File: src/rtl/gmii_frame_tx.sv
`timescale 1ns/1ps
// gmii_frame_tx
// Purpose:
//    GMII Ethernet frame transmitter for the 125 MHz transmit clock domain.
//    Frame bytes (destination MAC through payload) arrive on a valid/ready
//    byte stream. The block wraps them with preamble and SFD, pads short
//    frames with 0x00, optionally appends the FCS, and enforces the
//    inter-frame gap. A source underrun or an oversized frame is aborted on
//    the wire with a single tx_er cycle. The rest of that frame is then
//    drained from the source.
// Configuration:
//    GMII_TX_FCS_EN  when defined, the CRC-32 logic and the FCS state are
//                    built, and a 4-byte FCS is appended to every good frame.
//                    When undefined, the source supplies its own FCS.
//                    Padding is still applied, and frame_done marks the
//                    last data or pad byte.
// Ports:
//    clk_125m     in   transmit clock; all logic uses the rising edge
//    rst          in   synchronous reset, active-high
//    s_valid      in   source byte valid
//    s_data[7:0]  in   source byte
//    s_last       in   final source byte of the frame
//    s_ready      out  byte accepted when s_valid & s_ready
//    txd[7:0]     out  GMII transmit data (registered)
//    tx_en        out  GMII transmit enable (registered)
//    tx_er        out  GMII transmit error (registered)
//    busy         out  high in any state except IDLE
//    frame_done   out  one-cycle pulse on the final byte of a good frame
//    frame_abort  out  one-cycle pulse coincident with tx_er
module gmii_frame_tx #(
   parameter int PREAMBLE_BYTES = 7,
   parameter int MIN_FRAME      = 60,
   parameter int MAX_FRAME      = 1514,
   parameter int IFG_BYTES      = 12,
   parameter int LEN_W          = 11
) (
   input  logic       clk_125m,
   input  logic       rst,
   input  logic       s_valid,
   input  logic [7:0] s_data,
   input  logic       s_last,
   output logic       s_ready,
   output logic [7:0] txd,
   output logic       tx_en,
   output logic       tx_er,
   output logic       busy,
   output logic       frame_done,
   output logic       frame_abort
);

   localparam logic [LEN_W-1:0] PRE_LAST = LEN_W'(PREAMBLE_BYTES - 1);
   localparam logic [LEN_W-1:0] MIN_LEN  = LEN_W'(MIN_FRAME);
   localparam logic [LEN_W-1:0] MAX_LEN  = LEN_W'(MAX_FRAME);
   localparam logic [LEN_W-1:0] IFG_LAST = LEN_W'(IFG_BYTES - 1);
   localparam logic [LEN_W-1:0] ONE      = LEN_W'(1);

   typedef enum logic [2:0] {IDLE, PRE, SFD, DATA, PAD, FCS, DROP, IFG} state_t;

   state_t           state_q, state_d;
   logic [LEN_W-1:0] count_q, count_d, count_inc;
   logic [7:0]       txd_q, txd_d;
   logic             tx_en_q, tx_en_d;
   logic             tx_er_q, tx_er_d;
   logic             frame_done_q, frame_done_d;
   logic             frame_abort_q, frame_abort_d;

`ifdef GMII_TX_FCS_EN
   logic [31:0] crc_q, crc_d;
   logic [1:0]  fcs_idx_q, fcs_idx_d;
   logic [31:0] fcs_word;

   // Reflected CRC-32 (0xEDB88320), one byte per clock, processed LSB first.
   function automatic logic [31:0] crc_byte(input logic [31:0] c, input logic [7:0] d);
      logic [31:0] r;
      r = c;
      for (int i = 0; i < 8; i++) begin
         r = (r >> 1) ^ (((r[0] ^ d[i]) == 1'b1) ? 32'hEDB88320 : 32'h0000_0000);
      end
      return r;
   endfunction

   assign fcs_word = ~crc_q;
`endif

   // One shared counter serves three purposes: the preamble position,
   // the frame length (DATA/PAD), and the inter-frame gap length.
   assign count_inc = count_q + ONE;

   assign s_ready     = (state_q == DATA) || (state_q == DROP);
   assign busy        = (state_q != IDLE);
   assign txd         = txd_q;
   assign tx_en       = tx_en_q;
   assign tx_er       = tx_er_q;
   assign frame_done  = frame_done_q;
   assign frame_abort = frame_abort_q;

   // The outputs are computed from the current state and registered.
   // Each symbol therefore appears on the pins one edge after the state
   // that produced it.
   always_comb begin
      state_d       = state_q;
      count_d       = count_q;
      txd_d         = 8'h00;
      tx_en_d       = 1'b0;
      tx_er_d       = 1'b0;
      frame_done_d  = 1'b0;
      frame_abort_d = 1'b0;
`ifdef GMII_TX_FCS_EN
      crc_d         = crc_q;
      fcs_idx_d     = fcs_idx_q;
`endif
      case (state_q)
         IDLE: begin
            count_d = '0;
`ifdef GMII_TX_FCS_EN
            crc_d   = 32'hFFFF_FFFF;
`endif
            if (s_valid) begin
               state_d = PRE;
            end
         end
         PRE: begin
            txd_d   = 8'h55;
            tx_en_d = 1'b1;
            if (count_q == PRE_LAST) begin
               state_d = SFD;
               count_d = '0;
            end else begin
               count_d = count_inc;
            end
         end
         SFD: begin
            txd_d   = 8'hD5;
            tx_en_d = 1'b1;
            count_d = '0;
            state_d = DATA;
         end
         DATA: begin
            // An underrun, or a byte offered past the maximum length, is
            // aborted. The byte offered in the abort cycle is consumed.
            // If that byte ends the frame, no drain is needed.
            if (!s_valid || (count_q == MAX_LEN)) begin
               tx_en_d       = 1'b1;
               tx_er_d       = 1'b1;
               frame_abort_d = 1'b1;
               if (s_valid && s_last) begin
                  state_d = IFG;
                  count_d = '0;
               end else begin
                  state_d = DROP;
               end
            end else begin
               txd_d   = s_data;
               tx_en_d = 1'b1;
               count_d = count_inc;
`ifdef GMII_TX_FCS_EN
               crc_d   = crc_byte(crc_q, s_data);
`endif
               if (s_last) begin
                  if (count_inc < MIN_LEN) begin
                     state_d = PAD;
                  end else begin
`ifdef GMII_TX_FCS_EN
                     state_d   = FCS;
                     fcs_idx_d = 2'd0;
`else
                     state_d      = IFG;
                     count_d      = '0;
                     frame_done_d = 1'b1;
`endif
                  end
               end
            end
         end
         PAD: begin
            tx_en_d = 1'b1;
            count_d = count_inc;
`ifdef GMII_TX_FCS_EN
            crc_d   = crc_byte(crc_q, 8'h00);
`endif
            if (count_inc == MIN_LEN) begin
`ifdef GMII_TX_FCS_EN
               state_d   = FCS;
               fcs_idx_d = 2'd0;
`else
               state_d      = IFG;
               count_d      = '0;
               frame_done_d = 1'b1;
`endif
            end
         end
`ifdef GMII_TX_FCS_EN
         FCS: begin
            txd_d     = 8'(fcs_word >> {fcs_idx_q, 3'b000});
            tx_en_d   = 1'b1;
            fcs_idx_d = fcs_idx_q + 2'd1;
            if (fcs_idx_q == 2'd3) begin
               frame_done_d = 1'b1;
               state_d      = IFG;
               count_d      = '0;
            end
         end
`endif
         DROP: begin
            if (s_valid && s_last) begin
               state_d = IFG;
               count_d = '0;
            end
         end
         IFG: begin
            if (count_q == IFG_LAST) begin
               state_d = IDLE;
               count_d = '0;
            end else begin
               count_d = count_inc;
            end
         end
         default: begin
            state_d = IDLE;
            count_d = '0;
         end
      endcase
   end

   // State, counter and registered GMII outputs.
   always_ff @(posedge clk_125m) begin
      if (rst) begin
         state_q       <= IDLE;
         count_q       <= '0;
         txd_q         <= 8'h00;
         tx_en_q       <= 1'b0;
         tx_er_q       <= 1'b0;
         frame_done_q  <= 1'b0;
         frame_abort_q <= 1'b0;
`ifdef GMII_TX_FCS_EN
         crc_q         <= 32'hFFFF_FFFF;
         fcs_idx_q     <= 2'd0;
`endif
      end else begin
         state_q       <= state_d;
         count_q       <= count_d;
         txd_q         <= txd_d;
         tx_en_q       <= tx_en_d;
         tx_er_q       <= tx_er_d;
         frame_done_q  <= frame_done_d;
         frame_abort_q <= frame_abort_d;
`ifdef GMII_TX_FCS_EN
         crc_q         <= crc_d;
         fcs_idx_q     <= fcs_idx_d;
`endif
      end
   end

endmodule

File: config.mk
export PLATFORM = ihp-sg13g2
export DESIGN_NAME = gmii_frame_tx
export DESIGN_NICKNAME = d
export VERILOG_FILES = /design/src/rtl/gmii_frame_tx.sv
export SDC_FILE = /design/constraint.sdc
export NUM_CORES = 1
export LEC_CHECK = 0
export BUFFER_PORTS_ARGS = -buffer_cell sg13g2_buf_2
export CAP_MARGIN = 20
export CORE_UTILIZATION = 62
export DETAILED_ROUTE_END_ITERATION = 12
export HOLD_SLACK_MARGIN = 0.1
export PLACE_DENSITY = 0.86
export SLEW_MARGIN = 5
export SYNTH_ARGS = -nofsm -noshare
export SYNTH_HDL_FRONTEND = slang
export SYNTH_SLANG_ARGS = --single-unit
File: constraint.sdc
create_clock -name clk_125m -period 2.35 [get_ports clk_125m]
set_clock_uncertainty 0.15 [all_clocks]
set_input_delay 0.1175 -clock clk_125m [delete_from_list [all_inputs] [get_ports clk_125m]]
set_output_delay 0.1175 -clock clk_125m [all_outputs]
set_load 0.01 [all_outputs]
=== Yosys cells after proc, flatten, opt, wreduce, memory -nomap -nowiden ===
Cells that the tools add are included.

* Logic and storage cells: 61
* Memory bits (writable): 0
* Memory bits (read-only): 0
* Input bits: 12
* Latch bits: 0
* Bits in registers: 25
* Memories: 0
* Output and inout bits: 14

* Reductions and logical operators: 9
* Bitwise operators: 1
* $mul: 0
* Order comparisons: 1
* Muxes and demuxes: 27
* Equality and inequality tests: 16
* Add/subtract/negate cells: 1
* Divide/modulo/power cells: 0
* Shift-type cells: 0

{| class="wikitable"
|+ Operator list
! cell !! count
|-
| $mux W11 || 7
|-
| $pmux W11 S5 || 1
|-
| $pmux W8 S3 || 1
|-
| $mux W3 || 7
|-
| $pmux W3 S7 || 1
|-
| $add A11 B1 Y11 const B || 1
|-
| $eq A11 B11 Y1 const B || 1
|-
| $eq A11 B3 Y1 const B || 1
|-
| $eq A11 B4 Y1 const B || 1
|-
| $eq A11 B6 Y1 const B || 1
|-
| $lt A11 B6 Y1 const B || 1
|-
| $eq A3 B3 Y1 const B || 3
|-
| $mux W8 || 1
|-
| $ne A2 B2 Y1 const B || 4
|-
| $mux W1 || 7
|-
| $eq A3 B2 Y1 const B || 2
|-
| $reduce_and A6 Y1 || 1
|-
| $reduce_or A4 Y1 || 1
|-
| $eq A3 B1 Y1 const B || 1
|-
| $logic_not A3 Y1 || 1
|-
| $ne A3 B2 Y1 const B || 1
|-
| $reduce_bool A3 Y1 || 1
|-
| $logic_or A1 B1 Y1 || 2
|-
| $mux W2 || 1
|-
| 6 further kinds || 6
|}

=== Longest topological paths before layout ===
Gate-level depths: netlist (run 1).

* Depth in word-level cells: 6
* Mapped depth: 9

=== Worst setup path before layout (run 1) ===
Ideal clock, no wire load.

* Path kind: register to register
* Start: register count_q[4]
* End: register count_q[4]
* Period minus slack after synthesis: 1.435 ns
* Arrival: 1.168 ns
* Setup time: 0.117 ns
* Setup slack: 0.915 ns
* Required time: 2.083 ns
* Path buffers: 1
* Cell stages (with the launch flop): 8
* Cells stage by stage: dfrbpq_1 -> and4_1 -> and3_1 -> buf_8 -> a221oi_1 -> or3_1 -> a221oi_1 -> a21o_1

* Longest elaborated chain between the ends: 6
* Elaborated cells on any way between the ends: 15
* Those cells by class: 1 x add/sub; 1 x order compare; 4 x eq/ne; 8 x mux; 1 x reduce/logical

{| class="wikitable"
|+ RTL lines
! what !! RTL line !! text
|-
| start: declaration || 60 || <nowiki>logic [LEN_W-1:0] count_q, count_d, count_inc;</nowiki>
|-
| start signal: assignment || 241 || <nowiki>count_q <= count_d;</nowiki>
|-
| $add A11 B1 Y11 || 87 || <nowiki>assign count_inc = count_q + ONE;</nowiki>
|-
| $lt A11 B6 Y1 || 160 || <nowiki>if (count_inc < MIN_LEN) begin</nowiki>
|-
| $mux W11 || 160 ||
|-
| $mux W11 || 159 || <nowiki>if (s_last) begin</nowiki>
|-
| $mux W11 || 142 || <nowiki>if (!s_valid || (count_q == MAX_LEN)) begin</nowiki>
|-
| $pmux W11 S5 * || 112 || <nowiki>case (state_q)</nowiki>
|}

Mark *: on every way between the ends. The rest lies on a longest branch, timed or not.
A chain may end at the register's enable or synchronous reset.

=== Worst setup path after layout (run 1) ===
* Start: register state_q[0]
* End: register state_q[0]

* Longest elaborated chain between the ends: 3
* Elaborated cells on any way between the ends: 15
* Those cells by class: 12 x eq/ne; 1 x mux; 2 x reduce/logical

{| class="wikitable"
|+ RTL lines
! what !! RTL line !! text
|-
| start: declaration || 59 || <nowiki>state_t state_q, state_d;</nowiki>
|-
| start signal: assignment || 240 || <nowiki>state_q <= state_d;</nowiki>
|-
| $eq A3 B2 Y1 (tied with other cells) || 112 ||
|-
| $ne A3 B2 Y1 (no line) (tied with other cells) || -- ||
|-
| $reduce_and A6 Y1 (no line) || -- ||
|}

Parallel ways exist; a longest one is shown, timed or not.

==> results of run 1 <==
## stage by stage
step	hold slack [ns]	cell area [um2]	util, %
after detailed placement	0.122	3440	71.6
after global routing	0.169	3690	76.9
final	0.145	3690	76.9
after global placement	0.119	3440	71.6
after CTS	0.131	3690	76.9
after floorplan	0.0540	3300	-
## final cells by class
| type | instances | area [um2] | area share, % |
|---|---|---|---|
| clock inverter | 3 | 16.3 | 0.442 |
| multi-input combinational | 167 | 1640 | 44.5 |
| sequential | 25 | 1220 | 33.2 |
| clock buffer | 5 | 72.6 | 1.97 |
| timing repair buffer | 47 | 477 | 12.9 |
| inverter | 14 | 76.2 | 2.06 |
| tie | 25 | 181 | 4.92 |
## critical path: cells and delay by family (launching register included)
| kind | cells | cell delay [ns] |
|---|---|---|
| buffers and inverters | 3 | 0.73 |
| AOI/OAI and AO/OA | 3 | 0.43 |
| and+or+nand+nor | 2 | 0.36 |
| DFF | 1 | 0.23 |
## registers in the layout, summed over array words and instances (netlist names)
register and count:
count_q 11, txd 8, state_q 3, frame_abort 1, frame_done 1, tx_en 1
## worst paths after layout
check                    end  slack [ns]  cells past startpoint
setup / recovery  state_q[0]        0.34                      8
setup reg to reg  state_q[0]        0.34                      8
hold reg to reg   count_q[3]        0.16                      2
hold / removal    count_q[9]        0.15                      5
## what timing repair did
item	4_1_cts	5_1_grt
endpoints found under the hold margin	14	0
hold buffers	10	0
gates resized for setup	0	0
## cells by family after synthesis
kind of cell	share of synthesized area [%]
buf+inv	8.07
xor+xnor	1.39
compound gates	16.2
other cells	0.232
flops	39.2
mux	1.16
simple gates	33.7
## cells in the mapped netlist
| cell type | n | share of area [%] |
|---|---|---|
| a21o_1 | 2 | 0.81 |
| a21oi_1 | 20 | 5.8 |
| a221oi_1 | 8 | 3.7 |
| a22oi_1 | 7 | 2.4 |
| and2_1 | 17 | 4.9 |
| and3_1 | 3 | 1.2 |
| and4_1 | 4 | 1.9 |
| buf_1 | 8 | 1.9 |
| buf_2 | 2 | 0.58 |
| buf_4 | 2 | 0.93 |
| buf_8 | 3 | 2.3 |
| dfrbpq_1 | 25 | 39 |
| inv_1 | 14 | 2.4 |
| mux2_1 | 2 | 1.2 |
| nand2_1 | 20 | 4.6 |
| nand2b_1 | 8 | 2.3 |
| nand3_1 | 12 | 3.5 |
| nand3b_1 | 5 | 2.0 |
| nand4_1 | 6 | 2.1 |
| nor2_1 | 17 | 3.9 |
| nor2b_1 | 6 | 1.7 |
| nor3_1 | 6 | 1.7 |
| nor3_2 | 1 | 0.52 |
| nor4_2 | 1 | 0.70 |
| o21ai_1 | 12 | 3.5 |
| or2_1 | 3 | 0.87 |
| or2_2 | 1 | 0.35 |
| or3_1 | 2 | 0.81 |
| or4_1 | 1 | 0.46 |
| tiehi | 1 | 0.23 |
| xor2_1 | 3 | 1.4 |
## metal layers
| layer | wire (um) | share of wire, % |
|---|---|---|
| Metal2 | 3190 | 54 |
| Metal3 | 2340 | 40 |
| Metal4 | 335 | 5.7 |
| Metal5 | 0 | 0 |
## layout by cell type, fill, tap and decap left out
master         synthesis  routed
nor2b_1                6       6
dlygate4sd3_1          0      10
or2_2                  1       1
mux2_1                 2       2
nand3_1               12      12
a22oi_1                7       7
nand2b_1               8       8
nor2_1                17      17
nor3_2                 1       1
nor3_1                 6       6
a21oi_1               20      20
buf_2                  2      25
a221oi_1               8       8
buf_1                  8      12
and2_1                17      17
a21o_1                 2       2
and3_1                 3       3
or3_1                  2       2
buf_4                  2       5
nor4_2                 1       1
inv_1                 14      17
tiehi                  1      25
xor2_1                 3       3
nand4_1                6       6
and4_1                 4       4
nand2_1               20      20
or4_1                  1       1
nand3b_1               5       5
or2_1                  3       3
o21ai_1               12      12
dfrbpq_1              25      25
## power breakdown
group | internal (mW) | switching [mW] | total, mW
logic | 0.144 | 0.200 | 0.344
registers | 0.653 | 0.0228 | 0.676
clock network | 0.0824 | 0.0889 | 0.171
total | 0.879 | 0.312 | 1.19
==> flow_metrics.tcl, run 1 <==
set metrics [dict create \
    synth.distinct_cells 31 \
    vdd_drop_max_v 0.00302 \
    core_region_area_mm2 0.00480 \
    startpoint_type "flop" \
    setup_viol_count_final 0 \
    ios 26 \
    setup_slack_ns 0.342 \
    grt_pass1_wl_mm 9.68 \
    worstMarginPinSlew_ns 0.412 \
    clk_latency_ns 0.19 \
    fill_cells 225 \
    synthCells 222 \
    clk_pin_slew_ns 0.05 \
    gp_congestion 0.470 \
    finalCritPeriodShare_pct 85.5 \
    final.setup.tns_ns 0 \
    grt_usage_pct 7.68 \
    cp_max_fo 8 \
    grt_remaining_overflow 0 \
    required_ns 2.28 \
    busiest_layer "Metal2" \
    dp_cells 268 \
    clock-sinks 25 \
    drive_gt1_share_pct 11.5 \
    cts_root_buffer "buf_4" \
    rr_startpoint "state_q[0]" \
    crit_slowest_cell "dlygate4sd3_1" \
    routed-via-count 1680 \
    path_cells "buf_1 -> inv_1 -> nor3_1 -> a221oi_1 -> and2_1 -> a221oi_1 -> a21oi_1 -> dlygate4sd3_1" \
    ys_seq_area_share_pct 39.2 \
    ys_ff_latch 25 \
    total_power_mw 1.19 \
    hp-class "in2reg" \
    cts_buffers 5 \
    critPathArrivalTime_ns 1.93 \
    metal4_usage_pct 0.395 \
    p_leak_nw 87.5 \
    cp_common_cell "a221oi_1" \
    postCtsSetupRepairBufs 0 \
    routed_wl_mm 5.87 \
    grt_max_degree 9 \
    ant_nets 0 \
    tapCellCount 0 \
    hold_viol 0 \
    die_area_mm2 0.0112 \
    crit_type "reg2reg" \
    firstDrtPassIters 4 \
    final_net_count 297 \
    n_antenna_cell 0 \
    min_from "s_valid" \
    cts_htree_levels 2 \
    via_per_inst 5.87 \
    finalNonFillerCells 286 \
    cts_tree "built" \
    antenna_found_initial 0 \
    start_util_pct 65.1 \
    grt_pass1_vias 1602 \
    pre_cts_slack_ns 0.599 \
    rsz0062_at_grt "no" \
    fanout_violations 0 \
    drv_slew 0 \
    rows 18 \
    worstSetupStartpoint "state_q[0]" \
    end_kind "flop" \
    drc_errors 0 \
    synthesis.area_mm2 0.00313 \
    maxCapViolCount 0 \
    power_density_mw_per_mm2 323 \
    clock_path_buffers 2 \
    grt_use_metal3_pct 10.5 \
    max_clock_freq_mhz 498 \
    syn_avg_cell_area_um2 14.1 \
    area_growth_pct 18.0 \
    drt_iter0_drc 167 \
    place_hpwl_mm 4.59 \
    status "finished clean" \
    period_minus_slack_ns 2.01 \
    grt_use_metal2_pct 21.3 \
    relSlewSlack_pct 83.6 \
    io_buffers 25 \
    die_h_um 106 \
    cp_slowest_stage_delay_ns 0.38 \
    yosys_warnings 1 \
    wl_per_cell_um 20.5 \
    dieWidth_um 106 \
]
(Power assumes the default switching activity.)
==> inputs of run 2 (changes only) <==
- RECOVER_POWER: unset -> 25
==> run 2 against run 1 <==
  * Final cell count unchanged
  * Die area unchanged
  * Final area decreased by 0.44%
  * Global-route usage unchanged
  * Maximum frequency decreased by 0.23%
  * Clock power about the same
  * Highest routed layer unchanged
  * Via count increased by 0.12%
  * Flip-flop and latch count unchanged
  * Wire length decreased by 0.43%
  * Core utilization decreased by 0.34 points
  * Worst hold slack got worse by 0.0016 ns
  * Total power decreased by 0.51%
==> flow_metrics.tcl, run 2 (synthesized netlist as in run 1, its figures left out) <==
set metrics [dict create \
    status "finished clean" \
    cp_common_cell "a221oi_1" \
    required_ns 2.28 \
    drv_slew 0 \
    cts_htree_levels 2 \
    setup_slack_ns 0.337 \
    pre_cts_slack_ns 0.599 \
    cts_tree "built" \
    largest_reg_flops 11 \
    firstDrtPassIters 4 \
    final_cell_area_mm2 0.00367 \
    n_antenna_cell 0 \
    die_area_mm2 0.0112 \
    io_buffers 25 \
    dp_cells 268 \
    hp-class "in2reg" \
    grt_remaining_overflow 0 \
    routed_wl_mm 5.84 \
    grt_pass1_vias 1602 \
    relSlewSlack_pct 84.0 \
    min_from "s_valid" \
    fin_hold_ws_ns 0.144 \
    cts_root_buffer "buf_4" \
    cp_slowest_stage_delay_ns 0.38 \
    max_clock_freq_mhz 497 \
    core_region_area_mm2 0.00480 \
    post_cts_resized 0 \
    rsz0062_at_grt "no" \
    top_register "count_q" \
    place_hpwl_mm 4.59 \
    setup_viol_count_final 0 \
    placed_area_mm2 0.00344 \
    seq_area_mm2 0.00122 \
    finalNonFillerCells 286 \
    via_per_inst 5.88 \
    period_minus_slack_ns 2.01 \
    dieWidth_um 106 \
    routed-via-count 1682 \
    metal2Wirelength_mm 3.13 \
    worstHoldPathCells 5 \
    postCtsSetupRepairBufs 0 \
    clk_latency_ns 0.19 \
    reg2regPathDepth 8 \
    ios 26 \
    p_leak_nw 87.1 \
    multi_input_area_mm2 0.00164 \
    path_cells "buf_1 -> inv_1 -> nor3_1 -> a221oi_1 -> and2_1 -> a221oi_1 -> a21oi_1 -> dlygate4sd3_1" \
    rr_startpoint "state_q[0]" \
    grt_max_degree 9 \
    grt_usage_pct 7.68 \
    die_h_um 106 \
    vdd_drop_max_v 0.00314 \
    drive_gt1_share_pct 8.39 \
    wl_metal4_um 371 \
    wl_per_cell_um 20.4 \
    crit_slowest_cell "dlygate4sd3_1" \
    r2r_end "state_q[0]" \
    whs_endpoint "count_q[9]" \
    drc_errors 0 \
    fill_cells 231 \
    r2r_slack_ns 0.34 \
    grt_pass1_wl_mm 9.68 \
    power_density_mw_per_mm2 322 \
    crit_type "reg2reg" \
    clk_pin_slew_ns 0.05 \
    hold_viol 0 \
    finalCritPeriodShare_pct 85.6 \
    worstMarginPinSlew_ns 0.401 \
    maxCapViolCount 0 \
    layout_common_cells "dfrbpq_1, tiehi, buf_1" \
    cts_buffers 5 \
    clock-sinks 25 \
    tapCellCount 0 \
    clock_path_buffers 2 \
    end_kind "flop" \
    gp_congestion 0.470 \
    antenna_found_initial 0 \
    cp_max_fo 8 \
    rows 18 \
    critPathArrivalTime_ns 1.94 \
    fanout_violations 0 \
    final.setup.tns_ns 0 \
    start_util_pct 65.1 \
    ant_nets 0 \
    area_growth_pct 17.5 \
    startpoint_type "flop" \
    final_net_count 297 \
    metal3_length_mm 2.34 \
    drt_iter0_drc 151 \
]
## run 2: timing repair
| action | 4_1_cts | 5_1_grt |
|---|---|---|
| hold endpoints to repair | 14 | 0 |
| setup endpoints to repair | 0 | 0 |
| hold buffers | 10 | 0 |
## run 2: routing by layer
metal	share of wire, %	GRT usage, %
Metal3	40	10.5
Metal5	0	0
Metal4	6.3	0.395
Metal2	54	21.3
## run 2: through the flow
stage | power (mW) | util, %
2_1_floorplan | 0.905 | -
3_3_place_gp | 0.997 | 71.6
3_5_place_dp | 1.00 | 71.6
4_1_cts | 1.19 | 76.9
5_1_grt | 1.24 | 76.5
6_report | 1.18 | 76.5
## run 2: worst max-delay path by stage
stage / startpoint / endpoint / slack (ns) / depth (start not counted)
floorplan: count_q[4] / count_q[4] / 0.91 / 7
global placement: count_q[2] / count_q[10] / 0.66 / 9
detailed placement: count_q[2] / count_q[10] / 0.60 / 9
CTS: state_q[0] / state_q[0] / 0.37 / 8
global route: state_q[0] / state_q[0] / 0.20 / 8
finish: state_q[0] / state_q[0] / 0.34 / 8
## run 2: where the power goes
| part | switching (mW) | internal [mW] |
|---|---|---|
| clock | 0.0893 | 0.0824 |
| sequential | 0.0223 | 0.653 |
| combinational | 0.200 | 0.138 |
## run 2: critical path, delay by kind of cell (launching register included)
family	cells	cell delay, ns
flip-flops	1	0.23
AND/OR/NAND/NOR	2	0.36
buffers and inverters	3	0.74
AO/OA/AOI/OAI	3	0.43
## run 2: layout make-up
| class | count | share of cell area (%) |
|---|---|---|
| Clock inverter | 3 | 0.444 |
| Timing Repair Buffer | 47 | 12.5 |
| Sequential cell | 25 | 33.3 |
| Multi-Input combinational cell | 167 | 44.7 |
| Inverter | 14 | 2.07 |
| Clock buffer | 5 | 1.98 |
| Tie cell | 25 | 4.94 |
==> inputs of run 3 (changes only) <==
- CORE_UTILIZATION: 62 -> 58
- PLACE_DENSITY: 0.86 -> 0.81
- clock period: 2.35 -> 2.2 ns (I/O delays scaled with it)
==> run 3 against run 2 <==
  * Sequential power increased by 6.4%
  * Total power up 6.8%
  * First-iteration DRC count fell by 15%
  * Flip-flop and latch count did not move
  * Non-clock buffer count rose by 5
  * Worst hold slack improved by 0.012 ns
  * Sequential share of layout area fell by 0.42 points
  * Largest cell class unchanged
  * Register-to-register slack got worse by 0.22 ns
  * Final area rose by 1.6%
  * Die area up 4.6%
  * Final cell count grew 1.7%
==> flow_metrics.tcl, run 3 (synthesized netlist as in run 1, its figures left out) <==
set metrics [dict create \
    fanout_violations 0 \
    wl_per_cell_um 19.5 \
    hp-class "in2reg" \
    p_leak_nw 111 \
    power_frac_seq_pct 56.7 \
    power_density_mw_per_mm2 339 \
    core_region_area_mm2 0.00524 \
    n_antenna_cell 0 \
    max_clock_freq_mhz 481 \
    ant_nets 0 \
    maxCapViolCount 0 \
    power_frac_clock_pct 14.7 \
    clk_pin_slew_ns 0.05 \
    ios 26 \
    end_kind "flop" \
    start_util_pct 59.7 \
    routed-via-count 1709 \
    required_ns 2.13 \
    clk_latency_ns 0.19 \
    firstDrtPassIters 4 \
    post-route-util_pct 71.2 \
    final.setup.tns_ns 0 \
    rows 19 \
    grt_pass1_wl_mm 9.60 \
    cts_root_buffer "buf_4" \
    clock_path_buffers 2 \
    relSlewSlack_pct 85.8 \
    drive_gt1_share_pct 9.28 \
    antenna_found_initial 0 \
    pre_cts_slack_ns 0.545 \
    dieWidth_um 108 \
    die_area_mm2 0.0118 \
    die_h_um 108 \
    grt_max_degree 9 \
    cts_htree_levels 2 \
    p_sw_share_pct 26.2 \
    via_per_inst 5.87 \
    final_common_cell "tiehi" \
    drt_iter0_drc 128 \
    cts_buffers 5 \
    fill_cells 266 \
    layout_common_cells "tiehi, buf_1, dfrbpq_1" \
    grt_remaining_overflow 0 \
    routed_wl_mm 5.69 \
    worstMarginPinSlew_ns 0.357 \
    grt_pass1_vias 1668 \
    setup_viol_count_final 0 \
    status "finished clean" \
    largest_reg_flops 11 \
    rsz0062_at_grt "no" \
    combPwrFrac_pct 28.6 \
    area_growth_pct 19.4 \
    finalCritPeriodShare_pct 94.5 \
    startpoint_type "flop" \
    tapCellCount 0 \
    final_net_count 302 \
    clock-sinks 25 \
    internal-power_mw 0.934 \
    drv_slew 0 \
    vdd_drop_max_v 0.00196 \
    top_register "count_q" \
    hold_viol 0 \
    cp_max_fo 8 \
    crit_type "reg2reg" \
    cts_tree "built" \
    gp_congestion 0.475 \
    grt_usage_pct 6.92 \
    p_switching_mw 0.332 \
    io_buffers 25 \
    period_minus_slack_ns 2.08 \
    place_hpwl_mm 4.35 \
    drc_errors 0 \
    critPathArrivalTime_ns 2.01 \
    setup_slack_ns 0.120 \
]
==> run 3: cell count changes in the layout (fill, tap and decap cells not counted) <==
cell	before	now
buf_1	21	24
and3_2	0	1
dfrbpq_1	25	23
and3_1	3	2
dfrbpq_2	0	2
dlygate4sd3_1	10	12
==> run 3: layout make-up <==
class / instances / area (um2) / share of cell area, %
clock buffer: 5 / 72.6 / 1.94
clock inverter: 3 / 16.3 / 0.438
inverter: 14 / 76.2 / 2.04
multi-input combinational: 167 / 1640 / 44.0
sequential: 25 / 1230 / 32.9
tie: 25 / 181 / 4.86
timing repair buffer: 52 / 515 / 13.8
==> run 3: timing repair <==
item,4_1_cts,5_1_grt
resized for setup,0,3
hold buffers,12,0
endpoints found under the hold margin,14,0
setup buffers,0,4
setup endpoints to repair,0,1
==> run 3: worst paths after layout <==
path	start	end	slack [ns]	cells past startpoint
worst max-delay path	count_q[4]	state_q[0]	0.12	8
worst min-delay path	s_last	count_q[6]	0.16	6
worst max register to register	count_q[4]	state_q[0]	0.12	8
worst min register to register	count_q[3]	count_q[3]	0.17	2
==> run 3: power by group through the flow <==
stage	Clock, mW	Combinational [mW]	Sequential (mW)
2_1_floorplan	0	0.238	0.728
3_3_place_gp	0	0.340	0.725
3_5_place_dp	0	0.341	0.726
4_1_cts	0.195	0.366	0.717
5_1_grt	0.209	0.404	0.719
6_report	0.187	0.361	0.718
==> run 3: layer usage <==
metal   GRT usage (%)  vias up  routed length [um]
Metal3           10.0       56                2380
Metal2           18.9      747                3040
Metal5              0        -                   0
Metal4              0        0                 273
Metal1              -      906                   -
==> run 3: through the flow <==
step | hold WS (ns) | instance area (um2) | instances | total power, mW
4_1_cts | 0.152 | 3720 | 287 | 1.28
3_3_place_gp | 0.113 | 3430 | 267 | 1.07
3_5_place_dp | 0.114 | 3430 | 267 | 1.07
5_1_grt | 0.194 | 3730 | 291 | 1.33
2_1_floorplan | 0.0465 | 3300 | 246 | 0.967
6_report | 0.156 | 3730 | 291 | 1.27
==> run 3: critical path, stage by stage, from the launching register on <==
cell and delay (ns):
dfrbpq_1 0.27, and4_1 0.23, and3_2 0.21, a22oi_1 0.11
mux2_1 0.14, nand3_1 0.05, dlygate4sd3_1 0.38, a21oi_1 0.05
dlygate4sd3_1 0.38
